This run uses the IHP SG13G2 PDK with a modified .lib file. The gates' delay, capacitance and power values were changed, so the results differ from those of the original IHP SG13G2. The other PDK files (.lef, .gds, wire RC) are unchanged.

--- src/rtl/record_pkg.sv ---
// record_pkg -- types shared by the record FIFO and its users.
//   record_t : packed record {a, aa, aaa}; field width set by WIDTH below,
//              which matches the record_fifo default so a record_t packs to
//              exactly the FIFO's i_rec/o_rec width (2*WIDTH+32).
//   kind_t   : 2-bit record kind; value 0 is never stored.
//   occ_t    : FIFO occupancy state.
package record_pkg;

    localparam int WIDTH = 10;

    typedef struct packed {
        logic [WIDTH-1:0] a;
        logic [WIDTH-1:0] aa;
        int unsigned      aaa;
    } record_t;

    typedef enum logic [1:0] {
        KIND_NONE = 2'd0,
        KIND_X    = 2'd1,
        KIND_Y    = 2'd2,
        KIND_Z    = 2'd3
    } kind_t;

    typedef enum logic [1:0] {
        OCC_EMPTY   = 2'd0,
        OCC_PARTIAL = 2'd1,
        OCC_FULL    = 2'd2
    } occ_t;

endpackage

--- src/rtl/record_fifo.sv ---
// record_fifo -- first-word fall-through FIFO of {record, kind} entries with a
// per-kind accept filter. Records whose kind is 0 or masked off are accepted
// (handshake completes) but discarded and counted in a saturating drop counter.
//
// Ports:
//   i_clk       rising-edge clock
//   i_rst_n     synchronous active-low reset
//   i_kind_en   accept mask, bit0=KIND_X, bit1=KIND_Y, bit2=KIND_Z
//   i_valid     upstream record valid       o_ready  can accept a record
//   i_rec       record {a, aa, aaa}         i_kind   record kind
//   o_valid     head record valid           i_ready  downstream takes head
//   o_rec       head record                 o_kind   head record kind
//   o_count     stored entries              o_state  occupancy (occ_t)
//   o_drop_cnt  discarded-record count, saturates at 255
module record_fifo
    import record_pkg::*;
#(
    parameter  int WIDTH = 10,
    parameter  int DEPTH = 4,
    localparam int CNTW  = $clog2(DEPTH + 1)
) (
    input  logic                  i_clk,
    input  logic                  i_rst_n,
    input  logic [2:0]            i_kind_en,
    input  logic                  i_valid,
    output logic                  o_ready,
    input  logic [2*WIDTH+31:0]   i_rec,
    input  logic [1:0]            i_kind,
    output logic                  o_valid,
    input  logic                  i_ready,
    output logic [2*WIDTH+31:0]   o_rec,
    output logic [1:0]            o_kind,
    output logic [CNTW-1:0]       o_count,
    output logic [1:0]            o_state,
    output logic [7:0]            o_drop_cnt
);

    localparam int REC_W = 2 * WIDTH + 32;
    localparam int PTRW  = (DEPTH > 1) ? $clog2(DEPTH) : 1;

    logic [REC_W-1:0] mem_rec  [DEPTH];
    logic [1:0]       mem_kind [DEPTH];

    logic [PTRW-1:0]  wr_ptr, rd_ptr;
    logic [CNTW-1:0]  count, count_nxt;
    logic [7:0]       drop_cnt;
    occ_t             state, state_nxt;

    logic push, pop, kind_ok, store, drop;

    assign o_valid = (state != OCC_EMPTY);
    assign o_ready = (state != OCC_FULL);

    assign push  = i_valid && o_ready;
    assign pop   = o_valid && i_ready;

    // Kind 0 has no mask bit and is always rejected.
    always_comb begin
        kind_ok = 1'b0;
        case (i_kind)
            KIND_X:  kind_ok = i_kind_en[0];
            KIND_Y:  kind_ok = i_kind_en[1];
            KIND_Z:  kind_ok = i_kind_en[2];
            default: kind_ok = 1'b0;
        endcase
    end

    assign store = push && kind_ok;
    assign drop  = push && !kind_ok;

    assign count_nxt = count + CNTW'(store) - CNTW'(pop);

    // Occupancy is a function of the post-edge count so state and count
    // never disagree.
    always_comb begin
        state_nxt = OCC_PARTIAL;
        if (count_nxt == '0)
            state_nxt = OCC_EMPTY;
        else if (count_nxt == CNTW'(DEPTH))
            state_nxt = OCC_FULL;
    end

    always_ff @(posedge i_clk) begin
        if (!i_rst_n)
            state <= OCC_EMPTY;
        else
            state <= state_nxt;
    end

    // DEPTH is a power of two, so natural pointer overflow is the wrap.
    always_ff @(posedge i_clk) begin
        if (!i_rst_n) begin
            wr_ptr   <= '0;
            rd_ptr   <= '0;
            count    <= '0;
            drop_cnt <= '0;
        end else begin
            count <= count_nxt;
            if (store)
                wr_ptr <= wr_ptr + PTRW'(1);
            if (pop)
                rd_ptr <= rd_ptr + PTRW'(1);
            if (drop && drop_cnt != 8'hFF)
                drop_cnt <= drop_cnt + 8'd1;
        end
    end

    // Storage is not cleared by reset; the reset guard only keeps a push
    // presented during reset from landing in the array.
    always_ff @(posedge i_clk) begin
        if (i_rst_n && store) begin
            mem_rec[wr_ptr]  <= i_rec;
            mem_kind[wr_ptr] <= i_kind;
        end
    end

    assign o_rec      = mem_rec[rd_ptr];
    assign o_kind     = mem_kind[rd_ptr];
    assign o_count    = count;
    assign o_state    = state;
    assign o_drop_cnt = drop_cnt;

endmodule

--- config.mk ---
export PLATFORM = ihp-sg13g2
export DESIGN_NAME = record_fifo
export DESIGN_NICKNAME = d
export VERILOG_FILES = /design/src/rtl/record_pkg.sv /design/src/rtl/record_fifo.sv
export SDC_FILE = /design/constraint.sdc
export NUM_CORES = 1
export LEC_CHECK = 0
export BUFFER_PORTS_ARGS = -buffer_cell sg13g2_buf_2
export CORE_ASPECT_RATIO = 1.25
export CORE_MARGIN = 25
export CORE_UTILIZATION = 40
export CTS_BUF_LIST = sg13g2_buf_16
export CTS_CLUSTER_SIZE = 6
export DETAILED_ROUTE_END_ITERATION = 16
export LIB_FILES = /design/modified/sg13g2_stdcell_typ_1p20V_25C.lib
export PLACE_DENSITY = 0.6
export SYNTH_ARGS = -nofsm -noshare
export SYNTH_HDL_FRONTEND = slang
export SYNTH_SLANG_ARGS = --single-unit
export TNS_END_PERCENT = 100
--- constraint.sdc ---
create_clock -name i_clk -period 1.2 [get_ports i_clk]
set_input_delay 0.18 -clock i_clk [delete_from_list [all_inputs] [get_ports i_clk]]
set_output_delay 0.18 -clock i_clk [all_outputs]
set_load 0.01 [all_outputs]
--- ihp-sg13g2_excerpts/config.mk ---
# From ihp-sg13g2/config.mk (excerpt)
# The design's config.mk overrides what is set with ?=.
export DONT_USE_CELLS += \
sg13g2_lgcp_1 \
sg13g2_sighold \
sg13g2_slgcp_1 \
sg13g2_dfrbp_2
export MIN_ROUTING_LAYER    ?= Metal2
export MAX_ROUTING_LAYER    ?= Metal5
--- ihp-sg13g2_excerpts/tech.lef ---
# From ihp-sg13g2/lef/sg13g2_tech.lef (excerpt)
LAYER Metal2
  TYPE ROUTING ;
  DIRECTION VERTICAL ;
  PITCH 0.48 ;
  WIDTH 0.20 ;
END Metal2
LAYER Metal3
  TYPE ROUTING ;
  DIRECTION HORIZONTAL ;
  PITCH 0.42 ;
  WIDTH 0.20 ;
END Metal3
LAYER Metal4
  TYPE ROUTING ;
  DIRECTION VERTICAL ;
  PITCH 0.48 ;
  WIDTH 0.20 ;
END Metal4
LAYER Metal5
  TYPE ROUTING ;
  DIRECTION HORIZONTAL ;
  PITCH 0.42 ;
  WIDTH 0.20 ;
END Metal5
# From ihp-sg13g2/lef/sg13g2_stdcell.lef (excerpt)
SITE CoreSite
  CLASS CORE ;
  SIZE 0.48 BY 3.78 ;
END CoreSite
--- ihp-sg13g2_excerpts/setRC.tcl ---
# From ihp-sg13g2/setRC.tcl (excerpt)
# kohm/um and pF/um, for estimates until the routed wires are extracted.
set_layer_rc -layer Metal2 -resistance 2.53519E-03 -capacitance 1.69121E-04
set_layer_rc -layer Metal3 -resistance 1.54329E-03 -capacitance 1.82832E-04
set_layer_rc -layer Metal4 -resistance 6.31424E-04 -capacitance 1.66454E-04
set_layer_rc -layer Metal5 -resistance 6.84051E-04 -capacitance 8.57431E-05
set_wire_rc -signal -resistance 2.07259E-03 -capacitance 1.73072E-04
set_wire_rc -clock -resistance 2.48603E-03 -capacitance 1.44812E-04
--- ihp-sg13g2_excerpts/modified/cells.lib ---
/* modified .lib (not the original values) */
/* Excerpt of the modified library that the flow read. It holds, for a selection of cell families,
   the type with the most instances after synthesis. It also covers part of the worst setup path
   after layout. Some of that path's arcs have their delay table, with only the index points near
   the path's slews and loads. Where several tables fit an arc's edges, the slowest sets its delay;
   tables that set no delay on this path are left out. The other tables are samples, cut to their
   first index points. Other cells, attributes and tables are omitted. */
/* /design/modified/sg13g2_stdcell_typ_1p20V_25C.lib (modified) */
library (sg13g2_stdcell_typ_1p20V_25C) {
  delay_model : table_lookup;
  capacitive_load_unit (1,pf);
  leakage_power_unit : "1pW";
  time_unit : "1ns";
  voltage_unit : "1V";
  input_threshold_pct_fall : 50;
  input_threshold_pct_rise : 50;
  nom_voltage : 1.2;
  output_threshold_pct_fall : 50;
  output_threshold_pct_rise : 50;
  slew_lower_threshold_pct_fall : 20;
  slew_lower_threshold_pct_rise : 20;
  slew_upper_threshold_pct_fall : 80;
  slew_upper_threshold_pct_rise : 80;
  power_lut_template (POWER_7x7ds1) {
    variable_1 : input_transition_time;
    variable_2 : total_output_net_capacitance;
  }
  lu_table_template (TIMING_DELAY_7x7ds1) {
    variable_1 : input_net_transition;
    variable_2 : total_output_net_capacitance;
  }
  power_lut_template (passive_POWER_7x1ds1) {
    variable_1 : input_transition_time;
  }
  cell (sg13g2_a22oi_1) {
    area : 10.8486;
    cell_leakage_power : 109.703;
    pin (Y) {
      direction : "output";
      function : "!((A1*A2)+(B1*B2))";
      timing () {
        related_pin : "B1";
        timing_sense : negative_unate;
        timing_type : combinational;
        when : "(A1 * !A2)";
        cell_fall (TIMING_DELAY_7x7ds1) {
          index_1 ("0.0186, 0.0966");
          index_2 ("0.001, 0.0234");
          values ( \
            "0.0357534, 0.120596", \
            "0.0592172, 0.154495" \
          );
        }
      }
    }
    pin (A1) {
      direction : "input";
      capacitance : 0.00285532;
      rise_capacitance : 0.00283412;
      fall_capacitance : 0.00287652;
    }
    pin (A2) {
      direction : "input";
      capacitance : 0.00284803;
      rise_capacitance : 0.0028953;
      fall_capacitance : 0.00280078;
    }
    pin (B1) {
      direction : "input";
      capacitance : 0.00279484;
      rise_capacitance : 0.00292105;
      fall_capacitance : 0.00266864;
    }
    pin (B2) {
      direction : "input";
      capacitance : 0.00277416;
      rise_capacitance : 0.00283249;
      fall_capacitance : 0.00271584;
    }
  }
  cell (sg13g2_and2_1) {
    area : 9.072;
    cell_leakage_power : 74.3094;
    pin (X) {
      direction : "output";
      function : "(A*B)";
      internal_power () {
        related_pin : "B";
        rise_power (POWER_7x7ds1) {
          index_1 ("0.0186, 0.0966, 0.174");
          index_2 ("0.001, 0.0234");
          values ( \
            "0.00794628, 0.00835555", \
            "0.00769558, 0.00806195", \
            "0.00764991, 0.00795531" \
          );
        }
      }
    }
    pin (A) {
      direction : "input";
      capacitance : 0.0022883;
      rise_capacitance : 0.00228993;
      fall_capacitance : 0.00228667;
    }
    pin (B) {
      direction : "input";
      capacitance : 0.00228251;
      rise_capacitance : 0.00233055;
      fall_capacitance : 0.00223447;
    }
  }
  cell (sg13g2_and4_1) {
    area : 14.5152;
    pin (X) {
      direction : "output";
      function : "(A*B*C*D)";
      timing () {
        related_pin : "D";
        timing_sense : positive_unate;
        timing_type : combinational;
        cell_rise (TIMING_DELAY_7x7ds1) {
          index_1 ("0.0186, 0.0966, 0.174");
          index_2 ("0.001, 0.0234");
          values ( \
            "0.127099, 0.202489", \
            "0.152533, 0.228272", \
            "0.171214, 0.247904" \
          );
        }
      }
    }
    pin (A) {
      direction : "input";
      capacitance : 0.00213279;
      rise_capacitance : 0.00212076;
      fall_capacitance : 0.00214483;
    }
    pin (B) {
      direction : "input";
      capacitance : 0.00224621;
      rise_capacitance : 0.00227723;
      fall_capacitance : 0.00221518;
    }
    pin (C) {
      direction : "input";
      capacitance : 0.00224207;
      rise_capacitance : 0.00228147;
      fall_capacitance : 0.00220267;
    }
    pin (D) {
      direction : "input";
      capacitance : 0.00224924;
      rise_capacitance : 0.00229713;
      fall_capacitance : 0.00220133;
    }
  }
  cell (sg13g2_buf_1) {
    area : 7.2576;
    cell_leakage_power : 119.142;
    pin (X) {
      direction : "output";
      function : "A";
    }
    pin (A) {
      direction : "input";
      capacitance : 0.0027387;
      rise_capacitance : 0.0027742;
      fall_capacitance : 0.0027032;
    }
  }
  cell (sg13g2_buf_2) {
    area : 9.072;
    pin (X) {
      direction : "output";
      function : "A";
      timing () {
        related_pin : "A";
        timing_sense : positive_unate;
        timing_type : combinational;
        cell_rise (TIMING_DELAY_7x7ds1) {
          index_1 ("0.0186, 0.0966");
          index_2 ("0.001, 0.0468, 0.078, 0.1296");
          values ( \
            "0.0313982, 0.0706731, 0.0951815, 0.135474", \
            "0.0523647, 0.0922449, 0.116726, 0.156991" \
          );
        }
      }
    }
    pin (A) {
      direction : "input";
      capacitance : 0.0031693;
      rise_capacitance : 0.00322223;
      fall_capacitance : 0.00311638;
    }
  }
  cell (sg13g2_dfrbpq_1) {
    area : 48.9888;
    cell_leakage_power : 459.464;
    pin (Q) {
      direction : "output";
      function : "IQ";
      timing () {
        related_pin : "CLK";
        timing_sense : non_unate;
        timing_type : rising_edge;
        cell_rise (TIMING_DELAY_7x7ds1) {
          index_1 ("0.0186, 0.0966, 0.174");
          index_2 ("0.001, 0.0234, 0.039");
          values ( \
            "0.101603, 0.144011, 0.172167", \
            "0.126024, 0.168806, 0.197037", \
            "0.142709, 0.185413, 0.213636" \
          );
        }
      }
    }
    pin (CLK) {
      direction : "input";
      capacitance : 0.00276968;
      rise_capacitance : 0.00296935;
      fall_capacitance : 0.00253673;
      internal_power () {
        rise_power (passive_POWER_7x1ds1) {
          index_1 ("0.0186, 0.0966");
          values ( \
            "0.0106049, 0.0102341" \
          );
        }
      }
    }
    pin (D) {
      direction : "input";
      capacitance : 0.00141962;
      rise_capacitance : 0.00140953;
      fall_capacitance : 0.00142972;
    }
    pin (RESET_B) {
      direction : "input";
      capacitance : 0.00508666;
      rise_capacitance : 0.00509659;
      fall_capacitance : 0.00507838;
    }
    ff (IQ,IQN) {
      clear : "RESET_B'";
      clocked_on : "CLK";
      next_state : "D";
    }
  }
  cell (sg13g2_inv_1) {
    area : 5.4432;
    cell_leakage_power : 71.8236;
    pin (Y) {
      direction : "output";
      function : "!(A)";
      timing () {
        related_pin : "A";
        timing_sense : negative_unate;
        timing_type : combinational;
        cell_rise (TIMING_DELAY_7x7ds1) {
          index_1 ("0.0186, 0.0966, 0.174");
          index_2 ("0.001, 0.0234, 0.039");
          values ( \
            "0.0195365, 0.0806521, 0.12173", \
            "0.0378417, 0.12101, 0.163725", \
            "0.0469863, 0.152978, 0.200675" \
          );
        }
      }
    }
    pin (A) {
      direction : "input";
      capacitance : 0.00255203;
      rise_capacitance : 0.00259809;
      fall_capacitance : 0.00250598;
    }
  }
  cell (sg13g2_mux2_1) {
    area : 18.144;
    cell_leakage_power : 258.656;
    pin (X) {
      direction : "output";
      function : "(!S*A0)+(S*A1)";
      internal_power () {
        related_pin : "S";
        rise_power (POWER_7x7ds1) {
          index_1 ("0.0186, 0.0966");
          index_2 ("0.001, 0.0234");
          values ( \
            "0.00989368, 0.0103085", \
            "0.00979412, 0.0101879" \
          );
        }
      }
    }
    pin (A0) {
      direction : "input";
      capacitance : 0.00347569;
      rise_capacitance : 0.00352876;
      fall_capacitance : 0.0034226;
    }
    pin (A1) {
      direction : "input";
      capacitance : 0.00360576;
      rise_capacitance : 0.00365862;
      fall_capacitance : 0.0035529;
    }
    pin (S) {
      direction : "input";
      capacitance : 0.00631289;
      rise_capacitance : 0.00637074;
      fall_capacitance : 0.00625504;
    }
  }
  cell (sg13g2_mux2_2) {
    area : 19.9584;
    pin (X) {
      direction : "output";
      function : "(!S*A0)+(S*A1)";
      timing () {
        related_pin : "S";
        timing_sense : negative_unate;
        timing_type : combinational;
        when : "(A0 * !A1)";
        cell_fall (TIMING_DELAY_7x7ds1) {
          index_1 ("0.0186, 0.0966, 0.174");
          index_2 ("0.001, 0.0468");
          values ( \
            "0.0847788, 0.126434", \
            "0.102458, 0.144246", \
            "0.113751, 0.155436" \
          );
        }
      }
    }
    pin (A0) {
      direction : "input";
      capacitance : 0.0034651;
      rise_capacitance : 0.00351444;
      fall_capacitance : 0.00341575;
    }
    pin (A1) {
      direction : "input";
      capacitance : 0.00359409;
      rise_capacitance : 0.0036436;
      fall_capacitance : 0.00354457;
    }
    pin (S) {
      direction : "input";
      capacitance : 0.00630273;
      rise_capacitance : 0.00636075;
      fall_capacitance : 0.00624469;
    }
  }
  cell (sg13g2_nand4_1) {
    area : 10.8864;
    cell_leakage_power : 57.6902;
    pin (Y) {
      direction : "output";
      function : "!(A*B*C*D)";
      timing () {
        related_pin : "A";
        timing_sense : negative_unate;
        timing_type : combinational;
        cell_rise (TIMING_DELAY_7x7ds1) {
          index_1 ("0.0186, 0.0966");
          index_2 ("0.001, 0.0234");
          values ( \
            "0.0166252, 0.055359", \
            "0.0320404, 0.0817388" \
          );
        }
      }
    }
    pin (A) {
      direction : "input";
      capacitance : 0.00287103;
      rise_capacitance : 0.00290247;
      fall_capacitance : 0.00283958;
    }
    pin (B) {
      direction : "input";
      capacitance : 0.00301034;
      rise_capacitance : 0.00310698;
      fall_capacitance : 0.00291369;
    }
    pin (C) {
      direction : "input";
      capacitance : 0.00302907;
      rise_capacitance : 0.00313842;
      fall_capacitance : 0.00291972;
    }
    pin (D) {
      direction : "input";
      capacitance : 0.00299934;
      rise_capacitance : 0.00312127;
      fall_capacitance : 0.00287742;
    }
  }
  cell (sg13g2_nor2_1) {
    area : 7.2576;
    cell_leakage_power : 82.0943;
    pin (Y) {
      direction : "output";
      function : "!(A+B)";
    }
    pin (A) {
      direction : "input";
      capacitance : 0.00310149;
      rise_capacitance : 0.00307242;
      fall_capacitance : 0.00313056;
    }
    pin (B) {
      direction : "input";
      capacitance : 0.00297744;
      rise_capacitance : 0.00305263;
      fall_capacitance : 0.00290225;
    }
  }
  cell (sg13g2_nor2b_2) {
    area : 12.7008;
    pin (Y) {
      direction : "output";
      function : "!(A+!B_N)";
      timing () {
        related_pin : "B_N";
        timing_sense : positive_unate;
        timing_type : combinational;
        cell_rise (TIMING_DELAY_7x7ds1) {
          index_1 ("0.0186, 0.0966");
          index_2 ("0.001, 0.0468");
          values ( \
            "0.075415, 0.205423", \
            "0.111921, 0.242042" \
          );
        }
      }
    }
    pin (A) {
      direction : "input";
      capacitance : 0.00578508;
      rise_capacitance : 0.00594454;
      fall_capacitance : 0.00562564;
    }
    pin (B_N) {
      direction : "input";
      capacitance : 0.00273408;
      rise_capacitance : 0.00277952;
      fall_capacitance : 0.00268864;
    }
  }
  cell (sg13g2_o21ai_1) {
    area : 9.072;
    cell_leakage_power : 125.374;
    pin (Y) {
      direction : "output";
      function : "!((A1+A2)*B1)";
      timing () {
        related_pin : "A1";
        timing_sense : negative_unate;
        timing_type : combinational;
        cell_rise (TIMING_DELAY_7x7ds1) {
          index_1 ("0.0186, 0.0966");
          index_2 ("0.001, 0.0234");
          values ( \
            "0.0594889, 0.199028", \
            "0.08486, 0.227868" \
          );
        }
      }
    }
    pin (A1) {
      direction : "input";
      capacitance : 0.00367499;
      rise_capacitance : 0.00377596;
      fall_capacitance : 0.00357402;
    }
    pin (A2) {
      direction : "input";
      capacitance : 0.00364125;
      rise_capacitance : 0.00384502;
      fall_capacitance : 0.00343749;
    }
    pin (B1) {
      direction : "input";
      capacitance : 0.0034985;
      rise_capacitance : 0.00359659;
      fall_capacitance : 0.00340041;
    }
  }
  cell (sg13g2_or3_1) {
    area : 12.7008;
    cell_leakage_power : 98.7576;
    pin (X) {
      direction : "output";
      function : "(A+B+C)";
      timing () {
        related_pin : "A";
        timing_sense : positive_unate;
        timing_type : combinational;
        cell_rise (TIMING_DELAY_7x7ds1) {
          index_1 ("0.0186, 0.0966");
          index_2 ("0.001, 0.0234, 0.039");
          values ( \
            "0.0464806, 0.0951818, 0.126653", \
            "0.0759182, 0.124903, 0.156346" \
          );
        }
      }
    }
    pin (A) {
      direction : "input";
      capacitance : 0.00290554;
      rise_capacitance : 0.00291739;
      fall_capacitance : 0.0028937;
    }
    pin (B) {
      direction : "input";
      capacitance : 0.00283095;
      rise_capacitance : 0.00287211;
      fall_capacitance : 0.00278979;
    }
    pin (C) {
      direction : "input";
      capacitance : 0.00269145;
      rise_capacitance : 0.00279932;
      fall_capacitance : 0.00258359;
    }
  }
  cell (sg13g2_tiehi) {
    area : 7.2576;
    cell_leakage_power : 31.9364;
    pin (L_HI) {
      direction : "output";
      function : "1";
    }
  }
  cell (sg13g2_xor2_1) {
    area : 14.5152;
    cell_leakage_power : 97.953;
    pin (X) {
      direction : "output";
      function : "(A^B)";
      timing () {
        related_pin : "A";
        timing_sense : non_unate;
        timing_type : combinational;
        cell_rise (TIMING_DELAY_7x7ds1) {
          index_1 ("0.0186, 0.0966");
          index_2 ("0.001, 0.0234, 0.039");
          values ( \
            "0.0546154, 0.17732, 0.261361", \
            "0.0812258, 0.208103, 0.292417" \
          );
        }
      }
    }
    pin (A) {
      direction : "input";
      capacitance : 0.00683687;
      rise_capacitance : 0.00691824;
      fall_capacitance : 0.00675549;
    }
    pin (B) {
      direction : "input";
      capacitance : 0.00611138;
      rise_capacitance : 0.00620796;
      fall_capacitance : 0.0060148;
    }
  }
}
(results with the modified .lib)
# --- Cells and area after synthesis, for the excerpt's cell types ---
synth_cells_by_type:
  columns: ["cell_type", "n", "area_um2"]
  rows:
  - ["dfrbpq_1", 235, 11512.4]
  - ["mux2_1", 157, 2848.6]
  - ["mux2_2", 67, 1337.2]
  - ["buf_1", 17, 123.4]
  - ["and2_1", 15, 136.1]
  - ["nor2_1", 15, 108.9]
  - ["xor2_1", 5, 72.6]
  - ["nand4_1", 5, 54.4]
  - ["and4_1", 4, 58.1]
  - ["a22oi_1", 3, 32.5]
  - ["inv_1", 3, 16.3]
  - ["nor2b_2", 1, 12.7]
  - ["or3_1", 1, 12.7]
  - ["o21ai_1", 1, 9.1]
  - ["tiehi", 1, 7.3]
  - ["types not in the excerpt (17)", 110, 2884.9]
  - ["all cells", 640, 19227.1]

# --- Worst setup path after layout, arc by arc ---
# Extracted parasitics: loads include the wires, and delays are computed at the effective capacitance, not at the whole load.
layout_launch:
  path_type: "in2reg"
  input_arrival_ns: 0.1800
layout_arcs:
  columns: ["cell_type", "arc", "edges", "input_wire_delay_ns", "input_transition_ns", "fanout", "output_load_pF", "arc_delay_ns", "t_out_ns"]
  rows:
  - ["buf_2", "A->X", "rise->rise", 0.0001, 0.0001, 7, 0.0426, 0.0611, 0.2412]
  - ["nor2b_2", "B_N->Y", "rise->rise", 0.0009, 0.0534, 1, 0.0041, 0.1006, 0.3427]
  - ["a22oi_1", "B1->Y", "rise->fall", 0.0000, 0.0377, 2, 0.0124, 0.0858, 0.4285]
  - ["nor2_2", "B->Y", "fall->rise", 0.0002, 0.0878, 5, 0.0266, 0.1330, 0.5617]
  - ["and4_1", "D->X", "rise->rise", 0.0006, 0.1230, 2, 0.0107, 0.1916, 0.7539]
  - ["buf_2", "A->X", "rise->rise", 0.0001, 0.0604, 8, 0.0613, 0.0921, 0.8461]
  - ["buf_2", "A->X", "rise->rise", 0.0016, 0.0737, 8, 0.0684, 0.1019, 0.9496]
  - ["mux2_2", "S->X", "rise->fall", 0.0020, 0.0813, 1, 0.0029, 0.1008, 1.0524]
layout_path_end:
  arrival_ns: 1.0524
  required_ns: 1.2653
  slack_ns: 0.2130

(results with the modified .lib)
==> results.sh <==
export IMPL_cts_sink_count=235
export IMPL_tritoncts="done"
export IMPL_run_status="finished, final reports clean"
export IMPL_worstSkewPairLatency_ps=140
export IMPL_floorplan_die_area_sq_um=72600
export IMPL_multi_input_area_sq_um=7030
export IMPL_max_freq_mhz=1010
export IMPL_height_of_the_die_um=295
export IMPL_wp_depth=8
export IMPL_vias=5901
export IMPL_synthToLayoutAreaGrowth_pct=26.3
export IMPL_cpMostUsedCell="buf_2"
export IMPL_fin_tns_setup_ps=0
export IMPL_beginning_of_the_critical_path="i_kind[0]"
export IMPL_grt_antenna_before_repair=0
export IMPL_slew_viol_final=0
export IMPL_worst_ep_arrival_time_ps=1050
export IMPL_timing_critical_path_cells="buf_2 > nor2b_2 > a22oi_1 > nor2_2 > and4_1 > buf_2 > buf_2 > mux2_2"
export IMPL_num_antenna_cells=0
export IMPL_routed_wire_length_per_instance_um=30.9
export IMPL_numPortBuffers=129
export IMPL_dp_final_hpwl_mm=25.0
export IMPL_i_o_pin_count=130
export IMPL_mappedNetlistArea_sq_um=19200
export IMPL_layout_worst_path_cycle_share_pct=82.3
export IMPL_maximum_number_of_pins_on_one_net_before_global_route_repair=9
export IMPL_cts_clk_slew_worst_paths_ps=10
export IMPL_timing_final_hold_violations=0
export IMPL_synth_lib_cells_used_distinct=32
export IMPL_timing_max_slew_rel_slack_pct=91.5
export IMPL_synth_top_cell_area_share_pct=59.9
export IMPL_detail_route_iter0_violations=223
export IMPL_max_cap_violations=0
export IMPL_rows=64
export IMPL_timing_setup_critical_path_class="input pin to register"
export IMPL_worstPathMaxFanout=8
export IMPL_number_of_global_route_vias_before_repair=6832
export IMPL_synth_top_cells_by_area="dfrbpq_1 60%, mux2_1 15%, mux4_1 11%, mux2_2 7.0%, buf_8 1.7%"
export IMPL_grt_overflow=0
export IMPL_final_nets=1134
export IMPL_postCtsSetupRepairBufs=0
export IMPL_power_ir_vdd_worst_mv=14.7
export IMPL_worst_endpoint_required_ps=1270
export IMPL_cts_htree_levels=3
export IMPL_post_synth_inst_count=640
export IMPL_power_leakage_nw=1020
export IMPL_finalInstanceArea_sq_um=24300
export IMPL_initial_core_util_pct=40.7
export IMPL_ctsLongestPathBuffers=3
export IMPL_rrSetupSlack_ps=260
export IMPL_groute_usage_overall_pct=6.03
export IMPL_crit_reg2reg_capture="mem_rec[2][2]"
export IMPL_dpl_cell_area_sq_um=22000
export IMPL_gp_congestion=0.508
export IMPL_timing_reg2reg_worst_path_depth=7
export IMPL_cp_start_kind="input pin"
export IMPL_chip_width_um=246
export IMPL_cts_root_buf="buf_16"
export IMPL_drtAntennaViolNets=0
export IMPL_buffers_and_inverters_on_the_worst_path=3
export IMPL_skew_ps=2.93
export IMPL_number_of_max_fanout_violations_in_the_final_report=0
export IMPL_vias_per_cell=5.50
export IMPL_seq_area_sq_um=11500
export IMPL_synth_register_bits=235
export IMPL_yosysWarningCount=1
export IMPL_totalWireLength_mm=33.2
export IMPL_cpPeakStageDelay_ps=190
export IMPL_critPathSlowestCell="and4_1"
export IMPL_min_period_ps=987
export IMPL_worst_path_dominant_cell_family="simple AND/OR/NAND/NOR gates"
export IMPL_drive_gt1_share_pct=26.7
export IMPL_fillCellCount=2490
export IMPL_worstReg2RegStart="o_state[0]"
export IMPL_postCtsHoldBufs=0
export IMPL_post_cts_resized_instances=0
export IMPL_rsz0062_at_grt="no"
export IMPL_critPathCaptureType="register"
export IMPL_taps=0
export IMPL_timing_worst_slew_pin_value_ps=213
export IMPL_coreArea_sq_um=47300
export IMPL_firstDrtPassIters=4
export IMPL_worstHoldPathType="input pin to register"
export IMPL_synth_flop_cell="dfrbpq_1"
export IMPL_synth_common_cells="235 x dfrbpq_1, 157 x mux2_1, 67 x mux2_2, 54 x mux4_1, 17 x buf_1"
export IMPL_finalSetupViolCount=0
export IMPL_synth_yosys_seq_area_share_pct=59.9
export IMPL_critPathCapture="mem_rec[2][2]"
export IMPL_cts_buffers=49
export IMPL_drcViolationCount=0
export IMPL_cellPowerDensity_nw_per_um2=993
export IMPL_average_cell_area_after_synthesis_sq_um=30.0
export IMPL_global_route_wire_length_before_repair_mm=50.1
export IMPL_synth_top_area_cell="dfrbpq_1"
export IMPL_yosys_cell_count_top_type="dfrbpq_1"
## cell families (layout without fill, tap and decap cells)
| family | count (synthesis) | after routing | share of synthesized area [%] |
|---|---|---|---|
| XOR/XNOR | 9 | 9 | 0.679 |
| AO/OA/AOI/OAI | 8 | 8 | 0.462 |
| multiplexers | 278 | 278 | 32.5 |
| flip-flops | 235 | 235 | 59.9 |
| buffers and inverters | 48 | 247 | 3.50 |
| other | 1 | 235 | 0.0377 |
| AND/OR/NAND/NOR | 61 | 61 | 2.97 |
## worst register-to-register path: stages (launching register included)
cell and delay (ps):
dfrbpq_1 120, nand2b_1 60, nand2_2 60, nor2_2 120, and4_1 190, buf_2 90, buf_2 100, mux2_2 100
## cell type report
cell class	count	share of cell area, %
tie cells	235	7.02
clock buffers	49	9.15
flip-flops and latches	235	47.4
repair buffers	193	7.31
inverters	3	0.0672
multi-input cells	356	29.0
clock inverters	2	0.0672
## power breakdown
group / switching, mW / total [mW] / internal [mW]
sequential: 0.466 / 12.2 / 11.8
combinational: 1.11 / 2.96 / 1.86
clock: 2.77 / 8.91 / 6.14
## metal layers
metal | vias to the layer above | wire length [um] | part of all wire (%) | GRT usage (%)
Metal2 | 2636 | 17200 | 52 | 13.9
Metal3 | 14 | 15900 | 48 | 10.5
Metal5 | - | 0 | 0 | 0
Metal1 | 3251 | - | - | -
Metal4 | 0 | 65 | 0.20 | 0
## flip-flops by register name (all words and copies together), names as in the netlist, named ones only
signal,count
o_drop_cnt,8
rd_ptr,2
o_count,3
wr_ptr,2
mem_rec,208
o_state,2
mem_kind,8
## per-stage QoR
step	total power [mW]	worst slack, ps	utilization, %	instances	hold WS [ps]
2_1_floorplan	14.2	281	-	874	180
3_3_place_gp	15.3	78.4	46.6	1022	185
3_5_place_dp	15.3	58.1	46.6	1022	186
4_1_cts	24.3	157	51.4	1073	117
5_1_grt	24.9	122	51.4	1073	123
6_report	24.1	213	51.4	1073	157
## worst min path at each step
stage	start	endpoint	slack [ps]	cells past startpoint
final	i_rec[34]	mem_rec[0][34]	160	2
after global routing	i_rec[38]	mem_rec[0][38]	120	2
after CTS	i_rec[21]	mem_rec[1][21]	120	2
after detailed placement	mem_rec[0][2]	mem_rec[0][2]	190	1
after global placement	mem_rec[1][22]	mem_rec[1][22]	190	1
after floorplan	mem_kind[1][1]	mem_kind[1][1]	180	1
## cell usage in the layout (no fill, tap or decap), drive strengths merged, types with 3 or more instances in the layout
master,n
mux4,54
tiehi,235
nor2b,3
buf,242
inv,5
nand3,3
nor3,5
a21oi,3
xor2,5
and4,4
xnor2,4
a22oi,3
mux2,224
nand4,5
and2,17
dfrbpq,235
nor2,16
nand2,5
No activity file was read; power rests on OpenSTA's default activity.
